<file path="config.mk">
export PLATFORM = ihp-sg13g2
export DESIGN_NAME = bcd_timer_nd
export DESIGN_NICKNAME = d
export VERILOG_FILES = /design/src/rtl/bcd_timer_pkg.sv /design/src/rtl/bcd_timer_nd_digit_cell.sv /design/src/rtl/bcd_timer_nd.sv
export SDC_FILE = /design/constraint.sdc
export NUM_CORES = 1
export LEC_CHECK = 0
export ABC_CLOCK_PERIOD_IN_PS = 3500
export BUFFER_PORTS_ARGS = -buffer_cell sg13g2_buf_2
export CORE_UTILIZATION = 47
export DETAILED_ROUTE_END_ITERATION = 16
export GPL_TIMING_DRIVEN = 0
export PLACE_DENSITY = 0.68
export SLEW_MARGIN = 40
export SYNTH_ARGS = -nofsm -noshare
export SYNTH_HDL_FRONTEND = slang
export SYNTH_SLANG_ARGS = --single-unit
</file>
<file path="constraint.sdc">
create_clock -name clk -period 3.5 [get_ports clk]
set_input_delay 0.525 -clock clk [delete_from_list [all_inputs] [get_ports clk]]
set_output_delay 0.525 -clock clk [all_outputs]
set_load 0.005 [all_outputs]
</file>
<file path="src/rtl/bcd_timer_pkg.sv">
// Shared types and helpers for the N-digit BCD game timer.
//   bcd_digit_t    : one packed BCD digit
//   timer_state_t  : IDLE / RUNNING / PAUSED / EXPIRED
//   BCD_MAX_DIGIT  : largest legal BCD digit value
//   is_valid_bcd() : true when a nibble is a legal BCD digit
package bcd_timer_pkg;

  typedef logic [3:0] bcd_digit_t;

  typedef enum logic [1:0] {
    IDLE    = 2'd0,
    RUNNING = 2'd1,
    PAUSED  = 2'd2,
    EXPIRED = 2'd3
  } timer_state_t;

  localparam bcd_digit_t BCD_MAX_DIGIT = 4'd9;

  function automatic logic is_valid_bcd(input bcd_digit_t d);
    return (d <= BCD_MAX_DIGIT);
  endfunction

endpackage

</file>
<file path="src/rtl/bcd_timer_nd_digit_cell.sv">
// bcd_digit_cell: one combinational BCD digit of the timer datapath.
// The digit is first decremented (when borrow_in is set), then the add
// nibble plus carry_in is added to the decremented value.
// Ports:
//   digit      in  current BCD digit
//   borrow_in  in  decrement request from the lower digit (or the tick)
//   add        in  bonus nibble for this digit
//   carry_in   in  carry from the lower digit's add
//   next_digit out resulting BCD digit
//   borrow_out out borrow into the next digit (digit was 0 and decremented)
//   carry_out  out decimal carry into the next digit
module bcd_digit_cell
  import bcd_timer_pkg::*;
(
  input  logic [3:0] digit,
  input  logic       borrow_in,
  input  logic [3:0] add,
  input  logic       carry_in,
  output logic [3:0] next_digit,
  output logic       borrow_out,
  output logic       carry_out
);

  logic [3:0] dec;
  logic [4:0] sum;

  always_comb begin
    borrow_out = borrow_in && (digit == 4'd0);
    if (!borrow_in)
      dec = digit;
    else if (digit == 4'd0)
      dec = BCD_MAX_DIGIT;
    else
      dec = digit - 4'd1;

    // Max is 9 + 9 + 1 = 19, so a single -10 correction suffices.
    sum = {1'b0, dec} + {1'b0, add} + {4'd0, carry_in};
    if (sum > 5'd9) begin
      next_digit = 4'(sum - 5'd10);
      carry_out  = 1'b1;
    end else begin
      next_digit = sum[3:0];
      carry_out  = 1'b0;
    end
  end

endmodule

</file>
<file path="src/rtl/bcd_timer_nd.sv">
// bcd_timer_nd: N-digit BCD game countdown timer with run/pause/expire
// control, saturating BCD bonus add, low-time warning and a one-cycle
// terminal-count pulse.
// Ports:
//   clk         in  system clock
//   resetN      in  asynchronous active-low reset
//   loadN       in  synchronous active-low reload of INIT_VAL (highest priority)
//   start       in  IDLE -> RUNNING
//   pause_tgl   in  RUNNING <-> PAUSED
//   tick        in  1 Hz strobe, decrements while RUNNING
//   bonus_valid in  add bonus_bcd this cycle (RUNNING/PAUSED only)
//   bonus_bcd   in  BCD bonus seconds
//   count       out packed BCD count, digit 0 in [3:0]
//   tc          out one-cycle pulse on expiry
//   expired     out high in EXPIRED
//   running     out high in RUNNING
//   warn        out low-time warning (combinational)
//   warn_blink  out only with BCD_TIMER_BLINK_EN: toggles per tick while warn
// Optional feature macro: BCD_TIMER_BLINK_EN
module bcd_timer_nd
  import bcd_timer_pkg::*;
#(
  parameter int              DIGITS   = 3,
  parameter logic [4*DIGITS-1:0] INIT_VAL = 12'h120,
  parameter logic [4*DIGITS-1:0] WARN_VAL = 12'h010
) (
  input  logic                  clk,
  input  logic                  resetN,
  input  logic                  loadN,
  input  logic                  start,
  input  logic                  pause_tgl,
  input  logic                  tick,
  input  logic                  bonus_valid,
  input  logic [4*DIGITS-1:0]   bonus_bcd,
  output logic [4*DIGITS-1:0]   count,
  output logic                  tc,
  output logic                  expired,
  output logic                  running,
  output logic                  warn
`ifdef BCD_TIMER_BLINK_EN
  ,output logic                 warn_blink
`endif
);

  localparam int CW = 4*DIGITS;
  localparam logic [CW-1:0] ALL_NINES = {DIGITS{BCD_MAX_DIGIT}};

  timer_state_t  state;
  logic          bonus_ok;
  logic          dec_en;
  logic          bonus_en;
  logic          update;
  logic [CW-1:0] sum_count;
  logic [CW-1:0] next_count;
  logic [DIGITS:0] borrow_chain;
  logic [DIGITS:0] carry_chain;

  always_comb begin
    bonus_ok = 1'b1;
    for (int i = 0; i < DIGITS; i++)
      if (!is_valid_bcd(bonus_bcd[4*i +: 4])) bonus_ok = 1'b0;
  end

  assign dec_en   = tick && (state == RUNNING);
  assign bonus_en = bonus_valid && bonus_ok &&
                    ((state == RUNNING) || (state == PAUSED));
  assign update   = dec_en || bonus_en;

  // Decrement enters at digit 0 via the borrow chain; the add then runs
  // through the carry chain on the already-decremented digits.
  assign borrow_chain[0] = dec_en;
  assign carry_chain[0]  = 1'b0;

  for (genvar i = 0; i < DIGITS; i++) begin : g_digit
    bcd_digit_cell u_cell (
      .digit      (count[4*i +: 4]),
      .borrow_in  (borrow_chain[i]),
      .add        (bonus_en ? bonus_bcd[4*i +: 4] : 4'd0),
      .carry_in   (carry_chain[i]),
      .next_digit (sum_count[4*i +: 4]),
      .borrow_out (borrow_chain[i+1]),
      .carry_out  (carry_chain[i+1])
    );
  end

  // Carry out of the top digit saturates; a top borrow (decrement of zero)
  // cannot occur while RUNNING but is clamped to zero defensively.
  always_comb begin
    if (carry_chain[DIGITS])
      next_count = ALL_NINES;
    else if (borrow_chain[DIGITS])
      next_count = '0;
    else
      next_count = sum_count;
  end

  assign warn = ((state == RUNNING) || (state == PAUSED)) &&
                (count != '0) && (count <= WARN_VAL);

  always_ff @(posedge clk or negedge resetN) begin
    if (!resetN) begin
      state   <= IDLE;
      count   <= INIT_VAL;
      tc      <= 1'b0;
      expired <= 1'b0;
      running <= 1'b0;
`ifdef BCD_TIMER_BLINK_EN
      warn_blink <= 1'b0;
`endif
    end else if (!loadN) begin
      state   <= IDLE;
      count   <= INIT_VAL;
      tc      <= 1'b0;
      expired <= 1'b0;
      running <= 1'b0;
`ifdef BCD_TIMER_BLINK_EN
      warn_blink <= 1'b0;
`endif
    end else begin
      tc <= 1'b0;
`ifdef BCD_TIMER_BLINK_EN
      warn_blink <= warn ? (warn_blink ^ dec_en) : 1'b0;
`endif
      case (state)
        IDLE: begin
          if (start) begin
            if (count == '0) begin
              state   <= EXPIRED;
              tc      <= 1'b1;
              expired <= 1'b1;
`ifdef BCD_TIMER_BLINK_EN
              warn_blink <= 1'b1;
`endif
            end else begin
              state   <= RUNNING;
              running <= 1'b1;
            end
          end
        end
        RUNNING: begin
          if (update) count <= next_count;
          if (update && (next_count == '0)) begin
            state   <= EXPIRED;
            tc      <= 1'b1;
            expired <= 1'b1;
            running <= 1'b0;
`ifdef BCD_TIMER_BLINK_EN
            warn_blink <= 1'b1;
`endif
          end else if (pause_tgl) begin
            state   <= PAUSED;
            running <= 1'b0;
          end
        end
        PAUSED: begin
          if (bonus_en) count <= next_count;
          if (pause_tgl) begin
            state   <= RUNNING;
            running <= 1'b1;
          end
        end
        default: begin
`ifdef BCD_TIMER_BLINK_EN
          warn_blink <= 1'b1;
`endif
        end
      endcase
    end
  end

endmodule

</file>
Word level (Yosys, flattened, before mapping). Index checks and enable logic that the tools add are counted.

Register bits after elaboration: 17. Input port bits: 19. Output and inout port bits: 16. Logic and storage cells: 106.

$add $sub $neg: 11. $lt $le $gt $ge: 7. Eq/ne operators: 13. Mux-type cells: 48. Reductions and logical operators: 22.

Operators by type and width (number): 12-bit two-way mux (5); 4-bit two-way mux (12); 12-bit zero test (2); 12-bit case mux with 2 select lines (1); 1-bit two-way mux (20); 3-bit != test, second input constant (6); 4-bit by 4-bit adder with 5-bit output (3); 5-bit by 4-bit > comparator with 1-bit output, second input constant (3); 12-bit by 5-bit <= comparator with 1-bit output, second input constant (1); 4-bit <= comparator, second input constant (3); 4-bit zero test (3); 2-bit two-way mux (6); 12-bit nonzero test (1); 4-bit by 1-bit subtractor with 4-bit output, second input constant (3); 4-bit subtractor, second input constant (3); 5-bit by 1-bit adder with 5-bit output (2); 1-bit logical AND (9); 4-bit AND reduction (2); 3-bit by 1-bit != test with 1-bit output, second input constant (2); 2-bit case mux with 3 select lines (1); 5-bit AND reduction (1); 4-bit by 1-bit != test with 1-bit output, second input constant (1); 4-bit by 3-bit != test with 1-bit output, second input constant (1); 1-bit case mux with 2 select lines (2); other kinds (7) (8).

Logic depth before layout (Yosys ltp). Gate-level depths: netlist of run 1.

Word-level depth: 23. Gate-level depth with buffers: 21. Depth with buffers taken out: 15.

Modules after synthesis. Synthesis of run 1 repeated with hierarchy kept, for this count alone.

Cell total of the unflattened synthesis: 451. Area total of the unflattened synthesis: 5279.6 um^2.

Modules (own cells, without submodules): bcd_digit_cell (instances 3, cells an instance 108, area each 1141.1 um^2, seq. area each 0.0 um^2); bcd_timer_nd (instances 1, cells an instance 127, area each 1856.1 um^2, seq. area each 832.8 um^2).

Worst setup path before layout of run 1. OpenSTA, ideal clock, no wires.

Kind: input to register. Start: in bonus_bcd[2]. End: reg state[1]. Setup time: 138 ps. Arrival: 2935 ps. Required time: 3362 ps. Setup slack: 427 ps. Stages on the path: 20. Buffers on the path: 5. Path through: buf_2 > o21ai_1 > nand4_1 > buf_4 > a21o_1 > buf_2 > nor4_1 > o21ai_1 > nand3b_1 > buf_8 > a221oi_1 > buf_4 > a221oi_1 > nand2_2 > or4_1 > a221oi_1 > o21ai_1 > nor4_2 > a21oi_2 > a221oi_1.

Cells in the longest elaborated chain, start to end: 23. Elaborated cells between the ends (all ways): 36. Those cells by class: add/sub: 8; order compare: 4; eq/ne: 1; mux: 17; reduce/logical: 6.

RTL lines: start: declaration (line bcd_timer_nd.sv:34) `input logic [4*DIGITS-1:0] bonus_bcd,`; 4-bit <= comparator (line bcd_timer_pkg.sv:20) `return (d <= BCD_MAX_DIGIT);`; 1-bit two-way mux (3 in series) (line bcd_timer_nd.sv:61) `if (!is_valid_bcd(bonus_bcd[4*i +: 4])) bonus_ok = 1'b0;`; 1-bit logical AND (2 in series) (line bcd_timer_nd.sv:65) `assign bonus_en = bonus_valid && bonus_ok &&`; 4-bit two-way mux (line bcd_timer_nd.sv:78) `.add (bonus_en ? bonus_bcd[4*i +: 4] : 4'd0),`; 4-bit by 4-bit adder with 5-bit output (line bcd_timer_nd_digit_cell.sv:37) `sum = {1'b0, dec} + {1'b0, add} + {4'd0, carry_in};`; 5-bit by 4-bit > comparator with 1-bit output (line bcd_timer_nd_digit_cell.sv:38) `if (sum > 5'd9) begin`; 1-bit two-way mux (line bcd_timer_nd_digit_cell.sv:38); 5-bit by 1-bit adder with 5-bit output (line bcd_timer_nd_digit_cell.sv:37); [... 4 more ...]; 4-bit two-way mux (line bcd_timer_nd_digit_cell.sv:38); 12-bit two-way mux (line bcd_timer_nd.sv:91) `else if (borrow_chain[DIGITS])`; 12-bit two-way mux (line bcd_timer_nd.sv:89) `if (carry_chain[DIGITS])`; 12-bit zero test (line bcd_timer_nd.sv:142) `if (update && (next_count == '0)) begin`; 1-bit logical AND (*) (line bcd_timer_nd.sv:142); 2-bit two-way mux (line bcd_timer_nd.sv:142); 2-bit case mux with 3 select lines (line bcd_timer_nd.sv:124) `case (state)`; 2-bit two-way mux (line bcd_timer_nd.sv:110) `end else if (!loadN) begin`; end signal: assignment (line bcd_timer_nd.sv:111) `state <= IDLE;`; end signal: assignment (line bcd_timer_nd.sv:128) `state <= EXPIRED;`; end signal: assignment (line bcd_timer_nd.sv:143) `state <= EXPIRED;`; end: declaration (line bcd_timer_nd.sv:48) `timer_state_t state;`.

Every way passes the cells marked *; elsewhere a longest branch is shown, timed or not. A chain may end at the register's enable or synchronous reset.

Worst setup path in the final report of run 1.
Start: in bonus_bcd[9]. End: reg running.

Cells in the longest elaborated chain, start to end: 21. Elaborated cells between the ends (all ways): 34. Those cells by class: add/sub: 8; order compare: 4; eq/ne: 1; mux: 15; reduce/logical: 6.

RTL lines: 4-bit <= comparator (line bcd_timer_pkg.sv:20); 1-bit two-way mux (line bcd_timer_nd.sv:61); 1-bit logical AND (2 in series) (line bcd_timer_nd.sv:65); 4-bit two-way mux (line bcd_timer_nd.sv:78); 4-bit by 4-bit adder with 5-bit output (line bcd_timer_nd_digit_cell.sv:37); 5-bit by 4-bit > comparator with 1-bit output (line bcd_timer_nd_digit_cell.sv:38); 1-bit two-way mux (line bcd_timer_nd_digit_cell.sv:38); 5-bit by 1-bit adder with 5-bit output (line bcd_timer_nd_digit_cell.sv:37); [... 4 more ...]; 4-bit two-way mux (line bcd_timer_nd_digit_cell.sv:38); 12-bit two-way mux (line bcd_timer_nd.sv:91); 12-bit two-way mux (line bcd_timer_nd.sv:89); 12-bit zero test (line bcd_timer_nd.sv:142); 1-bit logical AND (*) (line bcd_timer_nd.sv:142); 1-bit two-way mux (line bcd_timer_nd.sv:142); 1-bit case mux with 3 select lines (line bcd_timer_nd.sv:124); 1-bit two-way mux (line bcd_timer_nd.sv:110); end signal: assignment (line bcd_timer_nd.sv:115) `running <= 1'b0;`; end signal: assignment (line bcd_timer_nd.sv:146) `running <= 1'b0;`; end signal: assignment (line bcd_timer_nd.sv:152) `running <= 1'b0;`; end: declaration (line bcd_timer_nd.sv:38) `output logic running,`.

Marked as above.

==> impl_results.md, run 1 <==
* Cell Area, Synth at 5340 sq um
* Worst setup EP type: flip-flop
* Net Sw Frac at 33.7%
* Run status: finished, final reports clean
* Top FF cell, synth: dfrbpq_1
* FILL cells at 682
* Die height at 142 um
* Dpl cells at 510
* Flop-to-flop setup slack at 0.22 ns
* Hold wc startpoint: expired
* Gr ovfl total at 0
* CTS sink cnt at 17
* Worst hold slack at 0.310 ns
* Non-filler cells, final at 551
* TritonCTS clock tree: done
* Most common cell after layout, fill and taps aside: buf_1
* CP Class: primary input to flip-flop
* Vias in the first global route at 3,443
* DR iter-0 viols at 393
* Clock Latency Late Sink at 0.19 ns
* Max Fclk at 0.301 GHz
* CP Data Required Time at 3.55 ns
* Starting Density at 49.3%
* Max-fanout violation count at 0
* Wire length of the first global-routing pass at 21,100 um
* FP Rows at 27
* Nets at 569
* CP Max Fanout at 8
* Post-Place Worst Slack at -0.485 ns
* Worst-Margin Slew at 0.295 ns
* Commonest non-fill, non-tap cells in the layout: buf_1, nand2_1, buf_2
* Area of the core at 10,800 sq um
* Post-synth net total at 484
* Area grow syn2layout at 15.0%
* Power Density at 115 nW/um^2
* Syn Inst Count at 465
* DP HPWL at 10,200 um
* Yosys cell types at 34
* H-Tree Depth at 2
* Sequential area share after synthesis at 15.6%
* Worst hold path type: flip-flop to flip-flop
* CTS Buf Count at 5
* R2R Path End: running
* #FFs+latches synth at 17
* Critical path's largest stage delay at 0.24 ns
* Avg Cell Area, Syn at 11.5 sq um
* Leakage at 312 nW
* Largest net degree at the start of global routing at 9
* Hold Path Sink: expired
* CTS root buf: buf_4
* VDD IR max at 2080 uV
* Setup TNS at 0 ns
* Clock slew at reported path FFs at 0.04 ns
* Die area at 20,000 sq um
* Worst clock skew at 0.00553 ns
* Vias at 3,554
* DR vias/cell at 6.45
* Syn. warnings at 1
* Antenna violations before repair at 0
* Hold Path Cell Cnt at 2
* Final Critical Period at 3.33 ns
* Startpoint type of the worst setup path: primary input
* Total Routed Length at 13,300 um
* Gate power share at 43.5%
* Final-report setup violation count at 0
* WL per Instance at 24.1 um
* Num tapcells at 0
* Pwr Total at 0.000705 W
* Worst reg2reg path depth at 24
* CP Cell Sequence: buf_2, o21ai_1, buf_2, nand4_1, buf_4, a21o_1, buf_2, buf_4, nor4_2, o21ai_1, nand3b_1, buf_8, a221oi_1, buf_4, a221oi_1, buf_2, nand2_2, or4_1, a221oi_1, o21ai_1, nor4_2, buf_2, nor2_1, nor4_2
* DRT Pass-1 Iters at 5
* Final Cycle Share at 95.0%
* CP most frequent cell: buf_2
* Cts hold-fix bufs at 0
* PortBufs at 26
* Pint at 0.000467 W
* Maximum clock path buffer count at 2
* Critical-path top delay cell: or4_1
* Clock share of power at 15.6%
* Max-cap violations at 0
* Residual DRC at 0
* Final setup slack of the worst path at 0.175 ns
* Final Max Tran Viols at 0
* DRT antenna net count at 0
* Reg2reg start: state[0]
* WP data arrival at 3.38 ns
* Tot GR Track Use at 9.03%
* Sw Pwr at 0.000237 W
* Hold Vio Cnt, Final at 0
* Antenna diode count at 0
* Die Wd at 142 um
* Share of cells above drive strength 1 at 14.2%
* Gpl congestion at 0.486
* Power share of the sequential group at 40.9%
* Max transition margin at 88.2%
* I/O pin count at 35
[per-layer routing]
metal / part of all wire, % / routed length, um / GRT usage [%] / vias to the layer above
Metal4: 5.8 / 765 / 0.232 / 3
Metal2: 52 / 6850 / 23.4 / 1609
Metal5: 0.090 / 12 / 0 / -
Metal1: - / - / - / 1808
Metal3: 43 / 5640 / 13.7 / 134
[state kept, by name, indices dropped and copies added, names as in the netlist]
register / count
running: 1
expired: 1
count: 12
tc: 1
state: 2
[worst max path at each step]
stage                endpoint  cells past startpoint          from
floorplan            state[1]                     20  bonus_bcd[2]
global placement     state[1]                     20  bonus_bcd[9]
detailed placement  count[10]                     23  bonus_bcd[9]
CTS                  state[1]                     23      state[1]
global route          running                     25  bonus_bcd[9]
finish                running                     24  bonus_bcd[9]
[power by group through the flow]
stage	Clock [W]	Sequential [W]	Combinational, W
detailed placement	0	0.000291	0.000279
global placement	0	0.000291	0.000267
floorplan	0	0.000290	0.000206
finish	0.000110	0.000288	0.000306
CTS	0.000112	0.000288	0.000284
global route	0.000122	0.000289	0.000337
[kinds of logic (layout without fill, tap and decap cells)]
group | Yosys count | count (layout) | share of synthesized area, %
buf+inv | 76 | 162 | 12.0
flops | 17 | 17 | 15.6
simple gates | 211 | 211 | 36.2
xor+xnor | 33 | 33 | 8.97
compound gates | 117 | 117 | 23.4
mux | 11 | 11 | 3.74
[critical path, delay by kind of cell]
kind	cells	cell delay, ns
AO/OA/AOI/OAI	7	0.84
AND/OR/NAND/NOR	8	0.98
buffers and inverters	9	1.02
[area by class of cell]
type / instances / area (sq um) / area share (%)
plain buffers: 39 / 443 / 7.21
clock inverters: 3 / 16.3 / 0.266
repair buffers: 81 / 688 / 11.2
multi-input cells: 372 / 3900 / 63.5
clock buffers: 5 / 72.6 / 1.18
flip-flops and latches: 17 / 835 / 13.6
inverters: 34 / 185 / 3.01
[cells in the mapped netlist (all sizes together) (9+ instances only)]
cell type	number	area, sq um
xnor2	26	377
nor4	10	142
a22oi	9	97.6
and2	12	109
inv	34	185
a21oi	41	383
nor2	40	290
mux2	11	200
a221oi	24	348
a21o	9	114
dfrbpq	17	833
nand2	49	359
buf	42	455
nor3	19	187
nand3	19	172
o21ai	34	308
nand2b	16	145
[stage by stage]
step | utilization [%] | cell area, sq um
finish | 56.7 | 6140
floorplan | - | 5340
global route | 56.7 | 6140
global placement | 51.5 | 5570
detailed placement | 52.8 | 5710
CTS | 54.0 | 5840
[what timing repair did]
action,4_1_cts,5_1_grt
endpoints found under the setup margin,13,17
resized for setup,3,18
setup buffers,5,31
hold endpoints to repair,0,0
pin swaps,4,22
No activity file was read; power rests on OpenSTA's default activity.
==> inputs of run 2 (changes only) <==
--- a/config.mk
+++ b/config.mk
@@ -14,4 +14,5 @@
 export SLEW_MARGIN = 40
 export SYNTH_ARGS = -nofsm -noshare
 export SYNTH_HDL_FRONTEND = slang
+export SYNTH_HIERARCHICAL = 1
 export SYNTH_SLANG_ARGS = --single-unit
==> impl_results.md, run 2 <==
* R2R Path End: state[1]
* Gpl congestion at 0.487 (+0.29%)
* Synth top area cells: dfrbpq_1, a21oi_1, o21ai_1
* Storage cell area at 833 sq um (-0.22%)
* Critical path's largest stage delay at 0.20 ns (-0.04 ns)
* Final-report setup violation count at 17 (+17)
* Hold Path Sink: expired
* Yosys top cell area share at 15.8% (+0.17 points)
* Compound-Gate Fraction of Synth Area at 27.2% (+3.7 points)
* Metal2 wire length at 7260 um (+6.0%)
* Non-filler cells, final at 608 (+10%)
* Metal3 WL at 5580 um (-1.1%)
* Cell Area, Synth at 5280 sq um (-1.1%)
* Max transition margin at 84.0% (-4.2 points)
* Nets at 626 (+10%)
* Gate power share at 36.1% (-7.4 points)
* Largest net degree at the start of global routing at 9 (unchanged)
* Max-fanout violation count at 0 (unchanged)
* Biggest regs: count (12), state (2)
* Syn. warnings at 6 (+5)
* Post-layout util at 62.8% (+6.0 points)
* CP most frequent cell: buf_1
* Gr ovfl total at 0 (unchanged)
* Clock share of power at 16.7% (+1.1 points)
* Worst clock skew at 0.00371 ns (-0.00182 ns)
* Yosys cell types at 38 (+12%)
* H-Tree Depth at 2 (unchanged)
* CP Max Fanout at 5 (-3)
* Area grow syn2layout at 28.1%
* Commonest non-fill, non-tap cells in the layout: buf_1, a21oi_1, o21ai_1
* GRT Max-Usage Layer: Metal2
* Max Fclk at 0.200 GHz (-33%)
* RSZ-0062 raised after global routing: yes
* Largest register FFs at 12 (unchanged)
* Total Routed Length at 13,800 um (+3.8%)
* Most common cell after layout, fill and taps aside: buf_1
* Final Critical Period at 5.00 ns (+1.67 ns)
* Vias in the first global route at 3,570 (+3.7%)
* Die area at 19,900 sq um (-0.82%)
* Sw Pwr at 0.000167 W (-29%)
* DR vias/cell at 6.39 (-0.88%)
* Share of cells above drive strength 1 at 18.9% (+4.8 points)
* Top FF cell, synth: dfrbpq_1
* Residual DRC at 0 (unchanged)
* Wire length of the first global-routing pass at 21,400 um (+1.5%)
* Final Max Tran Viols at 0 (unchanged)
* DRT antenna net count at 0 (unchanged)
* GRT Metal2 Usage at 24.2% (+0.80 points)
* FP Rows at 27 (unchanged)
* Max-cap violations at 0 (unchanged)
* Clock Latency Late Sink at 0.18 ns (about the same)
* Net Sw Frac at 28.1% (-5.6 points)
* PortBufs at 34 (+31%)
* CP Class: primary input to flip-flop
* Worst hold path type: flip-flop to flip-flop
* Reg2reg start: state[0]
* Syn Inst Count at 451 (-3.0%)
* Maximum clock path buffer count at 2 (unchanged)
* Routing usage on Metal3 at 13.0% (-0.62 points)
* Pint at 0.000428 W (-8.4%)
* Clock slew at reported path FFs at 0.04 ns (about the same)
* Hold Path Cell Cnt at 2 (unchanged)
* Final setup slack of the worst path at -1.50 ns (-1.67 ns)
* Dpl cells at 506 (-0.78%)
* Failing checks: negative setup slack
* Top reg by flops: count
* Leakage at 288 nW (-7.9%)
* Final Cycle Share at 143% (+48 points)
* #FFs+latches synth at 17 (unchanged)
* Top-count cell post-synth: a21oi_1
* Antenna violations before repair at 0 (unchanged)
* Crit. Startpoint: bonus_bcd[10]
* Die height at 141 um (-0.41%)
* Area of the core at 10,800 sq um (-0.45%)
* Worst setup EP type: flip-flop
* Startpoint type of the worst setup path: primary input
* Vias at 3,887 (+9.4%)
* Avg Cell Area, Syn at 11.7 sq um (+2.0%)
* Run status: finished with violations
* GR Util Metal4 at 0.281% (+0.049 points)
* Multi-input gate area at 4190 sq um (+7.4%)
* Worst hold slack at 0.319 ns (+0.00838 ns)
* WP data arrival at 5.06 ns (+1.68 ns)
* Synth area leader: dfrbpq_1
* Area post-placement at 5760 sq um (+0.83%)
* Xor/xnor share of the synthesized area at 9.62% (+0.65 points)
* DR iter-0 viols at 397 (+1.0%)
* TritonCTS clock tree: done
* I/O pin count at 35 (unchanged)
* Starting Density at 49.0% (-0.31 points)
* Largest family of logic cells by synthesized area: simple AND/OR/NAND/NOR gates
* DP HPWL at 9540 um (-6.5%)
* Flop-to-flop setup slack at -1.37 ns (-1.59 ns)
* Hold wc startpoint: expired
* Worst-Margin Slew at 0.400 ns (+0.105 ns)
* CTS Buf Count at 5 (unchanged)
* Metal4 wire length at 906 um (+18%)
* Post-synthesis mux area share at 1.03% (-2.7 points)
* Die Wd at 141 um (-0.41%)
* DRT Pass-1 Iters at 4 (-1)
* CTS sink cnt at 17 (unchanged)
* Num tapcells at 0 (unchanged)
* Antenna diode count at 0 (unchanged)
* WL per Instance at 22.7 um (-6.0%)
* Hold Vio Cnt, Final at 0 (unchanged)
* FILL cells at 612 (-10%)
* Post-synth top cells: a21oi_1, o21ai_1, nor2_1
* Tot GR Track Use at 9.03% (about the same)
* Sequential area share after synthesis at 15.8% (+0.17 points)
* Power share of the sequential group at 47.2% (+6.3 points)
* VDD IR max at 2290 uV (+10%)
* CTS root buf: buf_4
* Critical-path top delay cell: a221oi_1
* Post-route cell area at 6760 sq um (+10%)
* Power Density at 88.1 nW/um^2 (-23%)
* Worst reg2reg path depth at 32 (+33%)
* CP Data Required Time at 3.56 ns (about the same)
* Post-synthesis simple-gate area fraction at 39.8% (+3.6 points)
run 2: cell types whose count changed after synthesis, moves of 11 or more:
| cell | change |
|---|---|
| buf_1 | -22 |
| o21ai_1 | +11 |
| nand2_1 | -12 |
| and2_1 | +20 |
| a21oi_1 | +14 |
| a221oi_1 | -11 |
| inv_1 | -11 |
run 2: what timing repair did:
action	4_1_cts	5_1_grt
pin swaps	38	29
resized for setup	24	13
setup buffers	70	35
setup endpoints to repair	17	17
hold buffers	0	0
run 2: worst max path at each step:
stage                     to
CTS                       tc
global placement     running
detailed placement   expired
finish              state[1]
floorplan            running
global route              tc
run 2: through the flow:
stage	setup WS (ns)	power (W)	TNS (ns)
after CTS	-1.41	0.000573	-17.25
final	-1.50	0.000596	-18.93
after floorplan	-0.997	0.000410	-11.44
after global routing	-1.85	0.000629	-24.06
after detailed placement	-2.48	0.000460	-33.65
after global placement	-2.12	0.000453	-28.68
run 2: layout make-up:
cell class / instances / share of cell area (%)
tie: 4 / 0.429
timing repair buffer: 146 / 18.8
buffer: 14 / 3.38
clock inverter: 3 / 0.241
inverter: 23 / 1.88
sequential: 17 / 12.3
clock buffer: 5 / 1.07
multi-input combinational: 396 / 61.9
run 2: kinds of logic after synthesis:
kind of cell | count (synthesis)
buf+inv | 37
xor+xnor | 35
simple gates | 219
compound gates | 139
other cells | 1
flops | 17
mux | 3
run 2: power by group through the flow:
stage                     clock network, W  logic [W]  registers, W
after detailed placement                 0   0.000175      0.000284
after CTS                         0.000102   0.000190      0.000281
after floorplan                          0   0.000123      0.000287
after global placement                   0   0.000164      0.000289
after global routing              0.000111   0.000236      0.000282
final                            0.0000993   0.000215      0.000281
run 2: critical path: cells and delay by family:
family | cells | cell delay (ns)
simple gates | 15 | 1.84
buf+inv | 9 | 0.83
mux | 1 | 0.14
compound gates | 13 | 1.73
run 2: metal layers:
| metal | share of wire (%) | vias up |
|---|---|---|
| Metal1 | - | 1944 |
| Metal5 | 0.19 | - |
| Metal3 | 41 | 179 |
| Metal4 | 6.6 | 4 |
| Metal2 | 53 | 1760 |
==> inputs of run 3 (changes only) <==
--- a/config.mk
+++ b/config.mk
@@ -5,12 +5,13 @@
 export SDC_FILE = /design/constraint.sdc
 export NUM_CORES = 1
 export LEC_CHECK = 0
+export ABC_AREA = 1
 export ABC_CLOCK_PERIOD_IN_PS = 3500
 export BUFFER_PORTS_ARGS = -buffer_cell sg13g2_buf_2
 export CORE_UTILIZATION = 47
 export DETAILED_ROUTE_END_ITERATION = 16
 export GPL_TIMING_DRIVEN = 0
-export PLACE_DENSITY = 0.68
+export PLACE_DENSITY = 0.71
 export SLEW_MARGIN = 40
 export SYNTH_ARGS = -nofsm -noshare
 export SYNTH_HDL_FRONTEND = slang
==> impl_results.md, run 3 <==
* Run status: finished with violations
* Failing checks: negative setup slack
* FP Rows at 22 (-19%)
* Final Cycle Share at 109% (-34 points)
* Antenna diode count at 0 (unchanged)
* DP HPWL at 5360 um (-44%)
* Gpl congestion at 0.491 (+0.66%)
* Top reg by flops: count
* Non-filler cells, final at 486 (-20%)
* Yosys top cell area share at 24.1% (+8.4 points)
* Post-layout util at 72.3% (+9.6 points)
* Biggest regs: count (12), state (2)
* Cts hold-fix bufs at 0 (unchanged)
* Max Fclk at 0.262 GHz (+31%)
* Final Critical Period at 3.82 ns (-1.18 ns)
* Tot GR Track Use at 8.97% (-0.065 points)
* Critical-path top delay cell: xnor2_1
* Sw Pwr at 0.000487 W (+190%)
* WP data arrival at 3.88 ns (-1.18 ns)
* Largest register FFs at 12 (unchanged)
* Final-report setup violation count at 5 (-12)
* Max transition margin at 89.9% (+5.9 points)
* Max-fanout violation count at 0 (unchanged)
* Antenna violations before repair at 0 (unchanged)
* Yosys cell types at 25 (-34%)
* CP Max Fanout at 6 (+1)
* Critical path's largest stage delay at 0.20 ns (about the same)
* Worst hold path type: flip-flop to flip-flop
* CTS sink cnt at 17 (unchanged)
* RSZ-0062 raised after global routing: yes
* FILL cells at 353 (-42%)
* Die Wd at 121 um (-14%)
* CTS root buf: buf_4
* Clock Latency Late Sink at 0.19 ns (about the same)
* Top FF cell, synth: dfrbpq_1
* Max-cap violations at 0 (unchanged)
* Starting Density at 48.8% (-0.15 points)
* Most common cell after layout, fill and taps aside: buf_1
* Synth area leader: dfrbpq_1
* DR iter-0 viols at 192 (-52%)
* Gr ovfl total at 0 (unchanged)
* CP most frequent cell: nand2_2
* Maximum clock path buffer count at 2 (unchanged)
* Worst-Margin Slew at 0.252 ns (-0.148 ns)
* Post-Place Worst Slack at -0.852 ns (+1.63 ns)
* DR vias/cell at 5.42 (-15%)
* Clock share of power at 8.3% (-8.4 points)
* Sequential area share after synthesis at 24.1% (+8.4 points)
* Top-count cell post-synth: nand2_1
* I/O pin count at 35 (unchanged)
* Synth top area cells: dfrbpq_1, nand2_1, inv_1
* Final Max Tran Viols at 0 (unchanged)
* PortBufs at 34 (unchanged)
* #FFs+latches synth at 17 (unchanged)
* Area grow syn2layout at 48.1%
* Post-synth top cells: nand2_1, inv_1, o21ai_1
* Leakage at 155 nW (-46%)
* Wire length of the first global-routing pass at 14,600 um (-32%)
* Worst hold slack at 0.300 ns (-0.0188 ns)
* Setup TNS at -1.51 ns (+17.42 ns)
* DRT antenna net count at 0 (unchanged)
* Vias in the first global route at 2,439 (-32%)
* Pint at 0.000742 W (+73%)
* Dpl cells at 353 (-30%)
* CP Class: primary input to flip-flop
* Num tapcells at 0 (unchanged)
* WL per Instance at 20.4 um (-10%)
* Net Sw Frac at 39.6% (+12 points)
* Gate power share at 63.2% (+27 points)
* Syn. warnings at 6 (unchanged)
* VDD IR max at 2520 uV (+10%)
* Area of the core at 7070 sq um (-34%)
* Power share of the sequential group at 28.5% (-19 points)
* TritonCTS clock tree: done
* Share of cells above drive strength 1 at 28.8% (+9.9 points)
* Final setup slack of the worst path at -0.321 ns (+1.18 ns)
* H-Tree Depth at 2 (unchanged)
* Residual DRC at 0 (unchanged)
* CTS Buf Count at 5 (unchanged)
* Largest net degree at the start of global routing at 9 (unchanged)
* Hold Vio Cnt, Final at 0 (unchanged)
* Worst setup EP type: flip-flop
* Vias at 2,634 (-32%)
* Die area at 14,600 sq um (-27%)
* Power Density at 241 nW/um^2 (+170%)
* Worst clock skew at 0.00493 ns (+0.00122 ns)
* Nets at 504 (-19%)
* Cell Area, Synth at 3450 sq um (-35%)
* Startpoint type of the worst setup path: primary input
* Avg Cell Area, Syn at 11.0 sq um (-5.8%)
* Total Routed Length at 9910 um (-28%)
* Clock slew at reported path FFs at 0.04 ns (about the same)
* CP Data Required Time at 3.56 ns (about the same)
* Commonest non-fill, non-tap cells in the layout: buf_1, inv_1, nand2_1
* DRT Pass-1 Iters at 4 (unchanged)
* Syn Inst Count at 313 (-31%)
* Die height at 121 um (-14%)
run 3: final timing paths:
kind,startpoint,end,slack (ns),depth (start not counted)
max reg2reg,state[1],expired,-0.28,37
min in group asynchronous,resetN,tc,0.52,1
min reg2reg,running,running,0.30,2
min,running,running,0.30,2
max,bonus_bcd[9],expired,-0.32,39
max in group asynchronous,resetN,count[3],2.42,3
run 3: layout make-up:
type	count	area (sq um)	share of cell area, %
inverter	58	336	6.57
clock buffer	5	72.6	1.42
clock inverter	3	16.3	0.319
tie	2	14.5	0.284
sequential	17	835	16.3
buffer	1	14.5	0.284
timing repair buffer	164	1360	26.7
multi-input combinational	236	2460	48.1
run 3: worst max-delay path, delay by kind of cell:
kind | cells | cell delay (ns)
AO/OA/AOI/OAI | 4 | 0.32
XOR/XNOR | 3 | 0.51
buffers and inverters | 7 | 0.59
AND/OR/NAND/NOR | 25 | 1.95
run 3: repair_timing:
| action | CTS | global route |
|---|---|---|
| pin swaps | 23 | 33 |
| gates resized for setup | 19 | 39 |
| endpoints found under the setup margin | 16 | 17 |
| setup buffers | 108 | 42 |
run 3: stage by stage:
step           power, W  instance area (sq um)
3_5_place_dp   0.000804                   3840
4_1_cts         0.00109                   4790
2_1_floorplan  0.000698                   3490
6_report        0.00123                   5110
3_3_place_gp   0.000793                   3800
5_1_grt         0.00131                   5110
run 3: kinds of logic (layout without fill, tap and decap cells):
group	Yosys count	in the layout	share of synthesized area (%)
flops	17	17	24.1
other cells	1	2	0.210
xor+xnor	25	25	10.5
buf+inv	59	231	9.57
simple gates	168	168	43.2
compound gates	43	43	12.4
run 3: layer usage:
metal / GRT usage, % / up-vias / wire (um)
Metal5: 0 / - / 1
Metal4: 1.67 / 2 / 1180
Metal3: 11.9 / 161 / 3670
Metal2: 24.0 / 1145 / 5060
Metal1: - / 1326 / -
run 3: power groups by stage:
| stage | clock network (W) | registers (W) | logic, W |
|---|---|---|---|
| final | 0.000102 | 0.000351 | 0.000777 |
| after global routing | 0.000115 | 0.000356 | 0.000840 |
| after CTS | 0.000104 | 0.000349 | 0.000640 |
| after detailed placement | 0 | 0.000352 | 0.000452 |
| after global placement | 0 | 0.000352 | 0.000441 |
| after floorplan | 0 | 0.000345 | 0.000353 |
